## config.mk

```make
export PLATFORM = asap7
export DESIGN_NAME = ram_sequencer
export DESIGN_NICKNAME = d
export VERILOG_FILES = /design/src/rtl/ram_sequencer.sv
export SDC_FILE = /design/constraint.sdc
export NUM_CORES = 1
export LEC_CHECK = 0
export ABC_CLOCK_PERIOD_IN_PS = 150
export BUFFER_PORTS_ARGS = -buffer_cell BUFx3_ASAP7_75t_R
export CORE_ASPECT_RATIO = 1.2
export CORE_MARGIN = 1
export CORE_UTILIZATION = 39
export CORNER = BC
export CTS_BUF_LIST = BUFx4_ASAP7_75t_R
export DETAILED_ROUTE_END_ITERATION = 8
export GPL_TIMING_DRIVEN = 0
export PLACE_DENSITY = 0.69
export SLEW_MARGIN = 15
export SYNTH_ARGS = -nofsm -noshare
export SYNTH_HDL_FRONTEND = slang
export SYNTH_SLANG_ARGS = --single-unit
```

## constraint.sdc

```tcl
# times in ps, capacitances in fF
create_clock -name clk -period 150 [get_ports clk]
set_input_delay 7.5 -clock clk [delete_from_list [all_inputs] [get_ports clk]]
set_output_delay 7.5 -clock clk [all_outputs]
set_load 5 [all_outputs]
```

## src/rtl/ram_sequencer.sv

```systemverilog
// Round-robin arbiter and ADDR/DATA/ACK strobe sequencer that lets two requesters
// share a single 16x8 RAM through a level request / one-cycle ack handshake.
module ram_sequencer #(
  parameter int WIDTH         = 8,
  parameter int ADDRESS_WIDTH = 4
) (
  input  logic                     clk,
  input  logic                     rst_n,
  input  logic                     req0,
  input  logic                     we0,
  input  logic [ADDRESS_WIDTH-1:0] addr0,
  input  logic [WIDTH-1:0]         wdata0,
  input  logic                     req1,
  input  logic                     we1,
  input  logic [ADDRESS_WIDTH-1:0] addr1,
  input  logic [WIDTH-1:0]         wdata1,
  output logic                     ack0,
  output logic                     ack1,
  output logic [WIDTH-1:0]         rdata,
  output logic                     busy,
  output logic                     ram_mi,
  output logic                     ram_ro,
  output logic                     ram_ri,
  output logic [WIDTH-1:0]         ram_bus_in,
  input  logic [WIDTH-1:0]         ram_bus_out
);

  typedef enum logic [1:0] {IDLE, ADDR, DATA, ACK} state_t;

  state_t                   state, state_nxt;
  logic                     last;
  logic                     owner;
  logic                     we_l;
  logic [ADDRESS_WIDTH-1:0] addr_l;
  logic [WIDTH-1:0]         wdata_l;
  logic                     any_req;
  logic                     pick;

  // On a tie the port that was not granted most recently wins
  assign any_req = req0 | req1;
  assign pick    = (req0 && req1) ? ~last : req1;

  always_ff @(posedge clk or negedge rst_n) begin
    if (!rst_n) begin
      state   <= IDLE;
      last    <= 1'b1;
      owner   <= 1'b0;
      we_l    <= 1'b0;
      addr_l  <= '0;
      wdata_l <= '0;
      rdata   <= '0;
    end else begin
      state <= state_nxt;
      if (state == IDLE && any_req) begin
        owner   <= pick;
        last    <= pick;
        we_l    <= pick ? we1    : we0;
        addr_l  <= pick ? addr1  : addr0;
        wdata_l <= pick ? wdata1 : wdata0;
      end
      if (state == DATA && !we_l) begin
        rdata <= ram_bus_out;
      end
    end
  end

  // Outputs depend only on registered state, so reset clears them asynchronously
  always_comb begin
    state_nxt  = state;
    ack0       = 1'b0;
    ack1       = 1'b0;
    ram_mi     = 1'b0;
    ram_ro     = 1'b0;
    ram_ri     = 1'b0;
    ram_bus_in = '0;
    busy       = (state != IDLE);
    case (state)
      IDLE: if (any_req) state_nxt = ADDR;
      ADDR: begin
        ram_mi     = 1'b1;
        ram_bus_in = WIDTH'(addr_l);
        state_nxt  = DATA;
      end
      DATA: begin
        if (we_l) begin
          ram_ri     = 1'b1;
          ram_bus_in = wdata_l;
        end else begin
          ram_ro     = 1'b1;
        end
        state_nxt = ACK;
      end
      ACK: begin
        ack0      = ~owner;
        ack1      = owner;
        state_nxt = IDLE;
      end
      default: state_nxt = IDLE;
    endcase
  end

endmodule

```

# Yosys cells after proc, flatten, opt, wreduce, memory -nomap -nowiden
# Index checks and enable logic that the tools add are counted.
dict set report totals {
  reg_bits 25
  latchBits 0
  ramBits 0
  romBits 0
  input_bits 38
  elab_cells 35
  n_memories 0
}
dict set report op_classes {
  addsub 0
  multipliers 0
  div 0
  n_lt_le_gt_ge 0
  eq_ne 4
  n_shift 0
  muxes 15
  bitwise 3
  n_reduce_logical 6
}
# operator count
set op_table {}
lappend op_table {{$mux W8} 2}
lappend op_table {{$pmux W8 S2} 1}
lappend op_table {{$mux W1} 9}
lappend op_table {{$pmux W2 S4} 1}
lappend op_table {{$eq A2 B2 Y1 const B} 2}
lappend op_table {{$mux W4} 1}
lappend op_table {{$logic_and A1 B1 Y1} 3}
lappend op_table {{$eq A2 B1 Y1 const B} 1}
lappend op_table {{$logic_not A2 Y1} 1}
lappend op_table {{$mux W2} 1}
lappend op_table {{$ne A2 B2 Y1 const B} 1}
lappend op_table {{$not A1 Y1} 2}
lappend op_table {{$reduce_bool A2 Y1} 1}
lappend op_table {{$logic_not A1 Y1} 1}
lappend op_table {{$or A1 B1 Y1} 1}

# Longest topological paths before layout
# Gate-level depths: netlist of the first run.
dict set report depth {
  depth_word 3
  mapped_depth 7
  depth_no_buf 4
}

# Worst setup path before layout of the first run
# OpenSTA, ideal clock, no wires.
dict set report synth_path {
  path_kind {register to register}
  start {register state[0]}
  end {register addr_l[2]}
  t_arrival_ps 141.0
  required_ps 134.6
  setup_slack_ps -6.4
  path_stages_with_launch 8
  n_path_buf 3
  synth_period_minus_slack_ps 156.4
  cell_sequence {DFFASRHQNx1 -> BUFx6f -> NAND2x2 -> AO21x1 -> BUFx6f -> BUFx12f -> AOI21x1 -> AOI22x1}
}
dict set report synth_via {
  elab_chain_cells 2
}
# element line_no
set synth_rtl {}
lappend synth_rtl {{start, declared} 30} ;# state_t state, state_nxt;
lappend synth_rtl {{start signal, assigned} 53} ;# state <= state_nxt;
lappend synth_rtl {{$logic_not A2 Y1} 54} ;# if (state == IDLE && any_req) begin
lappend synth_rtl {{$logic_and A1 B1 Y1} 54}
lappend synth_rtl {{end signal, assigned} 58} ;# addr_l <= pick ? addr1 : addr0;
lappend synth_rtl {{end, declared} 34} ;# logic [ADDRESS_WIDTH-1:0] addr_l;
# No other way between the ends.
# A chain may end at the register's enable or synchronous reset.

# Worst setup path in the final report of the first run
dict set report layout_path {
  start {register state[0]}
  end {output port ram_bus_in[0]}
}
dict set report layout_via {
  elab_chain_cells 2
  word_cells_on_any_way 3
  classes_between {eq/ne: 2; mux: 1}
}
# element line_no
set layout_rtl {}
lappend layout_rtl {{$eq A2 B2 Y1 or $eq A2 B1 Y1 (tied branches)} 77} ;# case (state)
lappend layout_rtl {{$pmux W8 S2 *} 77}
lappend layout_rtl {{end, declared} 24} ;# output logic [WIDTH-1:0] ram_bus_in,
# Mark *: on every way between the ends. The rest lies on a longest branch, timed or not.

==> results of run 1 <==
## logic make-up (layout without fill, tap and decap cells)
logic type,after synthesis,in the layout,synth area share
flip-flops,25,25,0.475
buffers and inverters,27,178,0.106
XOR/XNOR,1,1,0.00804
other,1,25,0.00219
AO/OA/AOI/OAI,43,43,0.262
AND/OR/NAND/NOR,33,33,0.148
## timing repair
item                       in CTS  in global routing
gates cloned                    2                  0
gates resized for setup        23                  2
setup buffers                  12                  2
hold buffers                   73                  0
pin swaps                      15                  3
setup endpoints to repair      33                 37
hold endpoints to repair       47                  0
## critical path: stages, from the launching register on
cell and delay (ps):
DFFASRHQNx1_ASAP7_75t_R 44, BUFx6f_ASAP7_75t_R 15, INVx4_ASAP7_75t_R 4, OR3x1_ASAP7_75t_R 23, BUFx6f_ASAP7_75t_R 17, OAI22x1_ASAP7_75t_R 12
BUFx3_ASAP7_75t_R 20
## flip-flops by register name, indices dropped and copies added (netlist names)
name,cells
addr_l,4
last,1
owner,1
rdata,8
state,2
wdata_l,8
we_l,1
## where the power goes
part,leakage [uW],switching (uW),internal [uW]
clock network,0.000304,75.0,64.1
logic,0.0164,618,634
registers,0.00296,107,440
## metal layers
layer | share of wire | global-route usage | vias to the layer above | wire length (um)
M1 | - | - | 755 | -
M2 | 0.32 | 0.152 | 1020 | 171
M3 | 0.55 | 0.186 | 118 | 295
M4 | 0.10 | 0.0267 | 24 | 55
M5 | 0.033 | 0.0232 | 0 | 18
M6 | 0 | 0 | 0 | 0
M7 | 0 | 0 | - | 0
## stage by stage
step | cell area, um^2 | worst slack (ps)
final | 35.9 | -34.5
after global routing | 35.9 | -39.4
after CTS | 35.8 | -37.7
after detailed placement | 27.8 | -10.3
after global placement | 27.8 | -9.03
after floorplan | 21.0 | -6.43
## layout make-up
class,count,area [um^2]
multi-input combinational,77,8.40
tie,25,1.09
inverter,17,0.802
fill,239,13.1
buffer,9,1.40
clock buffer,4,0.408
timing repair buffer,148,12.7
sequential,25,9.48
tap,56,1.63
## worst min path at each step
stage / start / endpoint / slack (ps) / cells after the start
5_1_grt: ram_bus_out[4] / rdata[4]$_DFFE_PN0P_ / 0.6 / 4
4_1_cts: ram_bus_out[6] / rdata[6]$_DFFE_PN0P_ / 1 / 4
3_3_place_gp: rst_n / rdata[5]$_DFFE_PN0P_ / 14 / 1
2_1_floorplan: rst_n / last$_DFFE_PN1P_ / -18 / 0
6_report: ram_bus_out[6] / rdata[6]$_DFFE_PN0P_ / 0.8 / 4
3_5_place_dp: rst_n / rdata[5]$_DFFE_PN0P_ / 13 / 1
## cell usage in the layout, fill, tap and decap left out
master	instances
BUFx2_ASAP7_75t_R	76
AO21x2_ASAP7_75t_R	1
BUFx6f_ASAP7_75t_R	9
BUFx12f_ASAP7_75t_R	5
INVx2_ASAP7_75t_R	1
NAND2x2_ASAP7_75t_R	2
AND3x2_ASAP7_75t_R	1
AND2x2_ASAP7_75t_R	1
TIEHIx1_ASAP7_75t_R	25
INVx1_ASAP7_75t_R	15
OAI22x1_ASAP7_75t_R	4
AND3x1_ASAP7_75t_R	1
OA21x2_ASAP7_75t_R	1
BUFx3_ASAP7_75t_R	66
OR3x1_ASAP7_75t_R	3
NOR2x1_ASAP7_75t_R	12
NAND2x1_ASAP7_75t_R	13
DFFASRHQNx1_ASAP7_75t_R	25
AO32x1_ASAP7_75t_R	2
AO21x1_ASAP7_75t_R	9
INVx4_ASAP7_75t_R	1
BUFx4f_ASAP7_75t_R	1
XOR2x2_ASAP7_75t_R	1
AOI22x1_ASAP7_75t_R	13
BUFx4_ASAP7_75t_R	4
AOI21x1_ASAP7_75t_R	13
==> results.json, run 1 <==
{
  "worst_clock_skew_ps": 1.72,
  "floorplan.die_area_um2": 83.9,
  "status": "complete, but fails checks",
  "groute.usage.overall": 0.0808,
  "drt-pass1-iter-count": 3,
  "failed_checks": "negative setup slack",
  "max_clock_freq_mhz": 5420,
  "worstRegToRegCells": 9,
  "min_path_type": "in -> reg",
  "ys_dominant_reg_cell": "DFFASRHQNx1_ASAP7_75t_R",
  "period_needed_ps": 184,
  "chipWidth_um": 8.53,
  "setup_crit_end": "ram_bus_in[0]",
  "reg2reg_setup_slack_ps": -26,
  "synth_commonest_cells": "DFFASRHQNx1_ASAP7_75t_R (25), INVx1_ASAP7_75t_R (16), NAND2x1_ASAP7_75t_R (14)",
  "maxCapViolations": 0,
  "unrepaired_setup_endpoints_after_global_routing": "true",
  "worst_setup_margin_ps": -34.5,
  "fraction_of_final_layout_cells_sized_beyond_drive_strength_1": 0.557,
  "power.density_mw_per_mm2": 54000,
  "route.final.wire_length_um": 541,
  "via_count_of_the_first_global_routing_pass": 1914,
  "core.rowCount": 28,
  "yosysMostFrequentCell": "DFFASRHQNx1_ASAP7_75t_R",
  "critical_path.reg2reg.startpoint": "state[0]$_DFFE_PN0P_",
  "tritoncts": "done",
  "dr.first_iter.drc_count": 12,
  "via_count": 1917,
  "setup_viol": 38,
  "irDropWorstVdd_mv": 10.4,
  "startpoint": "state[0]$_DFFE_PN0P_",
  "criticalPathCategory": "reg -> out",
  "cts.clk_slew.worst_paths_ps": 20,
  "critPathMaxFanout": 5,
  "antennaDiodeCount": 0,
  "drt.antenna.violating_nets": 0,
  "io_buffer_count": 59,
  "report.final.slew_viol_count": 0,
  "share_of_the_synthesized_area_in_the_top_cell_type": 0.475,
  "utilization": 0.732,
  "route.detailed.drc": 0,
  "fin_hold_ws_ps": 0.833,
  "die_h_um": 9.84,
  "timing.final.hold_violations": 0,
  "synth_area_leaders": "DFFASRHQNx1_ASAP7_75t_R (47%), AOI22x1_ASAP7_75t_R (9.5%), AOI21x1_ASAP7_75t_R (7.6%)",
  "yosys_warnings": 1,
  "worst_skew_pair.late_latency_ps": 40,
  "cts_root_buf": "BUFx4_ASAP7_75t_R",
  "cts_max_path_buffers": 2,
  "gp_routability_congestion": 0.518,
  "min_period_over_period": 1.23,
  "floorplan.initialDensity": 0.407,
  "final.setup.tns_ps": -792,
  "end_kind": "primary output",
  "slew-limit-headroom": 0.727,
  "routedWlPerCell_um": 1.50,
  "htree_levels": 1,
  "synth_seq_cells": 25,
  "pin_count": 60,
  "synthesis.area_per_instance_um2": 0.154,
  "global_route_wire_length_before_repair_um": 856,
  "tritoncts_buffer_count": 3,
  "worst_ep_required_time_ps": 143,
  "place_inst": 269,
  "synth.lib_cells_used.distinct": 21,
  "regToRegEndpoint": "wdata_l[5]$_DFFE_PN0P_",
  "transition_time_of_the_tightest_slew_check_pin_ps": 87.3,
  "yosysSeqAreaShare": 0.475,
  "area_growth_syn_to_layout_pct": 79.7,
  "cts_num_sinks": 25,
  "finalNonFillerCells": 361,
  "ys_async_sr_fraction": 1.00,
  "grt_max_degree": 26,
  "hpwl_um": 354,
  "power.total_uw": 1940,
  "drt-vias-per-instance": 5.31,
  "critical_path_arrival_ps": 177,
  "launching_element_type_of_the_critical_path": "flip-flop",
  "overflow_left_after_global_routing": 0,
  "synthesized_area_um2": 20.0,
  "cell_accounting_for_the_most_synthesized_area": "DFFASRHQNx1_ASAP7_75t_R",
  "leakage_uw": 0.0197,
  "core_area_um2": 49.0,
  "synthesis.instances": 130,
  "finalNetCount": 344
}
No activity file was read; power rests on OpenSTA's default activity.
==> inputs of run 2 (changes only) <==
--- a/config.mk
+++ b/config.mk
@@ -14,6 +14,7 @@
 export CTS_BUF_LIST = BUFx4_ASAP7_75t_R
 export DETAILED_ROUTE_END_ITERATION = 8
 export GPL_TIMING_DRIVEN = 0
+export HOLD_SLACK_MARGIN = 3.0
 export PLACE_DENSITY = 0.69
 export SLEW_MARGIN = 15
 export SYNTH_ARGS = -nofsm -noshare
==> run 2 against run 1 <==
  * The flow still finishes with violations (negative setup slack)
  * Core utilization up 1.5 points
  * Power is 0.32% higher
  * Clock skew up 0.095 ps
  * Global-route usage is 0.16 points higher
==> results.json, run 2 (same netlist as run 1, synthesis figures left out) <==
{
  "worstPathBufferInverterCount": 4,
  "layout.cells.most_common_list": "BUFx2_ASAP7_75t_R (86), BUFx3_ASAP7_75t_R (66), DFFASRHQNx1_ASAP7_75t_R (25), TIEHIx1_ASAP7_75t_R (25), INVx1_ASAP7_75t_R (15)",
  "fraction_of_final_layout_cells_sized_beyond_drive_strength_1": 0.571,
  "unrepaired_setup_endpoints_after_global_routing": "true",
  "area_growth_syn_to_layout_pct": 83.3,
  "floorplan.initialDensity": 0.407,
  "mostFrequentLayoutCell": "BUFx2_ASAP7_75t_R",
  "failed_checks": "negative setup slack",
  "gp_routability_congestion": 0.518,
  "route.detailed.drc": 0,
  "groute.usage.overall": 0.0824,
  "finalNetCount": 354,
  "critPathMaxFanout": 5,
  "min_path_type": "in -> reg",
  "pin_count": 60,
  "leakage_uw": 0.0201,
  "route.layer.m2.wl_um": 164,
  "fin_area_um2": 36.6,
  "setup_viol": 38,
  "timing.critical_path.slowest_stage_cell": "DFFASRHQNx1_ASAP7_75t_R",
  "cts_root_buf": "BUFx4_ASAP7_75t_R",
  "via_count_of_the_first_global_routing_pass": 1949,
  "max_clock_freq_mhz": 5420,
  "wl_m3_um": 301,
  "crit_path_max_incr_delay_ps": 44,
  "tritoncts": "done",
  "period_needed_ps": 185,
  "via_count": 1970,
  "m4_wire_length_um": 68,
  "status": "complete, but fails checks",
  "utilization": 0.747,
  "chipWidth_um": 8.53,
  "critical-path-top-delay-family": "buffers and inverters",
  "worst_clock_skew_ps": 1.82,
  "drt-pass1-iter-count": 4,
  "io_buffer_count": 59,
  "placed_cell_area_um2": 27.8,
  "place_ws_ps": -10.3,
  "maxCapViolations": 0,
  "fillers": 232,
  "cts.clk_slew.worst_paths_ps": 20,
  "end_kind": "primary output",
  "critical_path_arrival_ps": 177,
  "dr.first_iter.drc_count": 21,
  "report.final.slew_viol_count": 0,
  "worst_skew_pair.late_latency_ps": 40,
  "irDropWorstVdd_mv": 10.2,
  "grt_max_degree": 26,
  "transition_time_of_the_tightest_slew_check_pin_ps": 83.3,
  "tritoncts_buffer_count": 3,
  "largest_registers": "rdata: 8 flops, wdata_l: 8 flops, addr_l: 4 flops",
  "htree_levels": 1,
  "drt-vias-per-instance": 5.31,
  "worst_setup_margin_ps": -34.6,
  "core_area_um2": 49.0,
  "timing.final.hold_violations": 0,
  "power.total_uw": 1940,
  "global_route_wire_length_before_repair_um": 871,
  "cts_max_path_buffers": 2,
  "crit_chain": "BUFx6f > INVx4 > OR3x1 > BUFx6f > OAI22x1 > BUFx3",
  "route.final.wire_length_um": 553,
  "worst_ep_required_time_ps": 143,
  "min_period_over_period": 1.23,
  "overflow_left_after_global_routing": 0,
  "criticalPathCategory": "reg -> out",
  "drt.antenna.violating_nets": 0,
  "die_h_um": 9.84,
  "floorplan.die_area_um2": 83.9,
  "critPathMostFrequentCell": "BUFx6f_ASAP7_75t_R",
  "antennaDiodeCount": 0,
  "slew-limit-headroom": 0.740,
  "core.rowCount": 28,
  "launching_element_type_of_the_critical_path": "flip-flop",
  "cts_num_sinks": 25,
  "hpwl_um": 354,
  "routedWlPerCell_um": 1.49,
  "power.density_mw_per_mm2": 53100
}
run 2: path summary, 6_finish.rpt:
path                                   startpoint                      to  slack [ps]  cells after the start
min in group asynchronous                   rst_n    rdata[5]$_DFFE_PN0P_           8                      4
max in group asynchronous                   rst_n        last$_DFFE_PN1P_          98                      4
hold / removal                          wdata1[3]  wdata_l[3]$_DFFE_PN0P_           3                      5
setup reg to reg             state[0]$_DFFE_PN0P_  wdata_l[5]$_DFFE_PN0P_         -26                      9
setup / recovery             state[0]$_DFFE_PN0P_           ram_bus_in[0]         -35                      6
hold reg to reg            wdata_l[5]$_DFFE_PN0P_  wdata_l[5]$_DFFE_PN0P_          40                      1
run 2: area by class of cell:
class / count / area, um^2 / share of cell area
well taps: 56 / 1.63 / 0.0446
repair buffers: 158 / 13.4 / 0.366
multi-input cells: 77 / 8.40 / 0.229
tie cells: 25 / 1.09 / 0.0299
flip-flops and latches: 25 / 9.48 / 0.259
inverters: 17 / 0.802 / 0.0219
plain buffers: 9 / 1.40 / 0.0382
clock buffers: 4 / 0.408 / 0.0112
run 2: where the power goes:
| part | switching, uW | total, uW | internal, uW |
|---|---|---|---|
| Combinational | 620 | 1260 | 638 |
| Clock | 75.0 | 139 | 64.1 |
| Sequential | 107 | 547 | 440 |
| Total | 802 | 1940 | 1140 |
run 2: worst min-delay path, stage by stage:
cell and delay, ps:
BUFx2_ASAP7_75t_R 11, BUFx3_ASAP7_75t_R 11, BUFx2_ASAP7_75t_R 13, AOI21x1_ASAP7_75t_R 8, AOI22x1_ASAP7_75t_R 7
run 2: per-stage QoR:
step	hold slack (ps)	cells	TNS, ps
2_1_floorplan	-18.3	154	-45.5
3_3_place_gp	13.8	269	-83.8
3_5_place_dp	13.5	269	-113
4_1_cts	3.55	368	-865
5_1_grt	3.12	371	-939
6_report	2.67	371	-790
run 2: what timing repair did:
action	CTS	global route
hold buffers	81	2
endpoints found under the hold margin	47	2
setup endpoints to repair	33	37
gates cloned	2	0
pin swaps	15	3
resized for setup	23	2
setup buffers	12	2
run 2: metal layers:
metal  vias to the layer above  track usage  share of wire
M7                           -            0              0
M6                           0            0              0
M5                           0       0.0232          0.034
M4                          26       0.0283           0.12
M3                         131        0.189           0.54
M2                        1038        0.155           0.30
M1                         775            -              -
==> inputs of run 3 (changes only) <==
--- a/config.mk
+++ b/config.mk
@@ -7,7 +7,6 @@
 export LEC_CHECK = 0
 export ABC_CLOCK_PERIOD_IN_PS = 150
 export BUFFER_PORTS_ARGS = -buffer_cell BUFx3_ASAP7_75t_R
-export CORE_ASPECT_RATIO = 1.2
 export CORE_MARGIN = 1
 export CORE_UTILIZATION = 39
 export CORNER = BC
==> run 3 against run 2 <==
  * Routed wire length grew 2.4%
  * Non-clock buffer count shrank 2
  * First-iteration DRC count grew 9.5%
  * Clock power shrank 9%
  * Final cell count shrank 1.6%
  * Register-to-register slack gained 4 ps
  * Largest power group unchanged
  * Sequential cell count is the same
  * Critical path type unchanged
  * The run still ends with negative setup slack unresolved
  * Critical path depth shrank 1
  * Largest cell class unchanged
==> results.json, run 3 (same netlist as run 1, synthesis figures left out) <==
{
  "io_buffer_count": 59,
  "critical_path_arrival_ps": 178,
  "worst_ep_required_time_ps": 143,
  "unrepaired_setup_endpoints_after_global_routing": "true",
  "fin_area_um2": 36.5,
  "transition_time_of_the_tightest_slew_check_pin_ps": 82.8,
  "min_period_over_period": 1.24,
  "hold_path_startpoint": "addr1[0]",
  "die_h_um": 9.15,
  "global_route_wire_length_before_repair_um": 939,
  "report.final.slew_viol_count": 0,
  "drt-pass1-iter-count": 2,
  "via_count_of_the_first_global_routing_pass": 2046,
  "cts_max_path_buffers": 2,
  "pin_count": 60,
  "tritoncts": "done",
  "route.detailed.drc": 0,
  "mostFrequentLayoutCell": "BUFx2_ASAP7_75t_R",
  "launching_element_type_of_the_critical_path": "flip-flop",
  "groute.usage.overall": 0.0857,
  "maxCapViolations": 0,
  "drt.antenna.violating_nets": 0,
  "status": "complete, but fails checks",
  "switching_share": 0.418,
  "hold-path-cell-count": 5,
  "share_comb_of_total_power": 0.652,
  "placed_cell_area_um2": 27.7,
  "share_seq_of_total_power": 0.283,
  "dr.first_iter.drc_count": 23,
  "overflow_left_after_global_routing": 0,
  "fillers": 226,
  "finalNetCount": 352,
  "cell_internal_pwr_uw": 1130,
  "htree_levels": 1,
  "cts_root_buf": "BUFx4_ASAP7_75t_R",
  "critical_path.reg2reg.startpoint": "state[1]$_DFFE_PN0P_",
  "end_kind": "primary output",
  "layout.cells.most_common_list": "BUFx2_ASAP7_75t_R (84), BUFx3_ASAP7_75t_R (63), DFFASRHQNx1_ASAP7_75t_R (25), TIEHIx1_ASAP7_75t_R (25), INVx1_ASAP7_75t_R (15)",
  "area_growth_syn_to_layout_pct": 83.0,
  "drt-vias-per-instance": 5.40,
  "cts_num_sinks": 25,
  "floorplan.initialDensity": 0.402,
  "place_inst": 265,
  "chipWidth_um": 9.15,
  "finalNonFillerCells": 365,
  "cts.clk_slew.worst_paths_ps": 20,
  "critPathMaxFanout": 5,
  "worstRegToRegCells": 9,
  "setup_viol": 37,
  "failed_checks": "negative setup slack",
  "leakage_uw": 0.0203,
  "largest_registers": "rdata: 8 flops, wdata_l: 8 flops, addr_l: 4 flops",
  "antennaDiodeCount": 0,
  "power.density_mw_per_mm2": 53200,
  "min_path_type": "in -> reg",
  "criticalPathCategory": "reg -> out",
  "critPathMostFrequentCell": "BUFx6f_ASAP7_75t_R",
  "switchingPower_uw": 811,
  "crit_path_max_incr_delay_ps": 46,
  "timing.final.hold_violations": 0,
  "core_area_um2": 49.7,
  "routedWlPerCell_um": 1.55,
  "grt_max_degree": 26,
  "tritoncts_buffer_count": 3,
  "timing.critical_path.slowest_stage_cell": "DFFASRHQNx1_ASAP7_75t_R",
  "p_clk_frac": 0.065,
  "period_needed_ps": 186,
  "floorplan.die_area_um2": 83.8,
  "fraction_of_final_layout_cells_sized_beyond_drive_strength_1": 0.569,
  "slew-limit-headroom": 0.741,
  "irDropWorstVdd_mv": 12.2,
  "hpwl_um": 349,
  "final.setup.tns_ps": -809,
  "gp_routability_congestion": 0.502,
  "route.final.wire_length_um": 566,
  "via_count": 1970,
  "core.rowCount": 26,
  "startpoint": "state[1]$_DFFE_PN0P_",
  "crit_chain": "BUFx6f > OR3x1 > BUFx6f > OAI22x1 > BUFx3",
  "worst_setup_margin_ps": -35.9,
  "max_clock_freq_mhz": 5380,
  "worst_skew_pair.late_latency_ps": 40,
  "worst_clock_skew_ps": 2.40
}
run 3: cell types whose count changed in the layout (fill, tap and decap cells not counted):
cell	before	now
BUFx3_ASAP7_75t_R	66	63
BUFx2_ASAP7_75t_R	86	84
BUFx4f_ASAP7_75t_R	1	3
AND3x2_ASAP7_75t_R	1	0
AND3x4_ASAP7_75t_R	0	1
BUFx4_ASAP7_75t_R	4	3
BUFx6f_ASAP7_75t_R	9	10
INVx3_ASAP7_75t_R	0	1
run 3: repair_timing:
action                                  4_1_cts  5_1_grt
hold endpoints to repair                     47        0
pin swaps                                    10        3
hold buffers                                 81        0
resized for setup                            23        8
setup buffers                                11        3
endpoints found under the setup margin       34       37
cloned                                        3        0
run 3: final timing paths:
path | endpoint | slack, ps
hold reg to reg | addr_l[0]$_DFFE_PN0P_ | 40
setup reg to reg | rdata[5]$_DFFE_PN0P_ | -21
min in group asynchronous | rdata[4]$_DFFE_PN0P_ | 10
max in group asynchronous | last$_DFFE_PN1P_ | 100
setup / recovery | ram_bus_in[2] | -36
hold / removal | addr_l[0]$_DFFE_PN0P_ | 3
run 3: per-layer routing:
metal	track usage	wire, um	vias up
M1	-	-	771
M2	0.169	191	1043
M3	0.191	300	122
M4	0.0254	49	34
M5	0.0270	24	0
M6	0	0	0
M7	0	0	-
run 3: stage by stage:
stage	hold slack [ps]	setup WS, ps	utilization	power (uW)
4_1_cts	3.43	-37.1	0.728	1910
5_1_grt	3.44	-40.9	0.735	2000
2_1_floorplan	-18.3	-6.43	-	1290
6_report	3.40	-35.9	0.735	1940
3_5_place_dp	13.8	-8.93	0.558	1550
3_3_place_gp	14.1	-8.54	0.558	1540
run 3: area by class of cell:
class                           count  area, um^2  share of cell area
Clock inverter                      1      0.0583             0.00160
Clock buffer                        3       0.306             0.00838
Tie cell                           25        1.09              0.0299
Sequential cell                    25        9.48               0.259
Tap cell                           52        1.52              0.0415
Multi-Input combinational cell     77        8.50               0.233
Buffer                              9        1.40              0.0383
Inverter                           17       0.816              0.0224
Timing Repair Buffer              156        13.4               0.366
run 3: worst max-delay path: cells and delay by family, from the launching register on:
family | cells | cell delay, ps
buffers and inverters | 3 | 54
AND/OR/NAND/NOR | 1 | 25
flip-flops | 1 | 46
AO/OA/AOI/OAI | 1 | 11
run 3: power by group through the flow:
stage               combinational, uW  sequential [uW]  clock, uW
floorplan                         745              543          0
global placement                  988              551          0
detailed placement                997              556          0
CTS                              1230              547        128
global route                     1310              556        134
finish                           1270              549        127
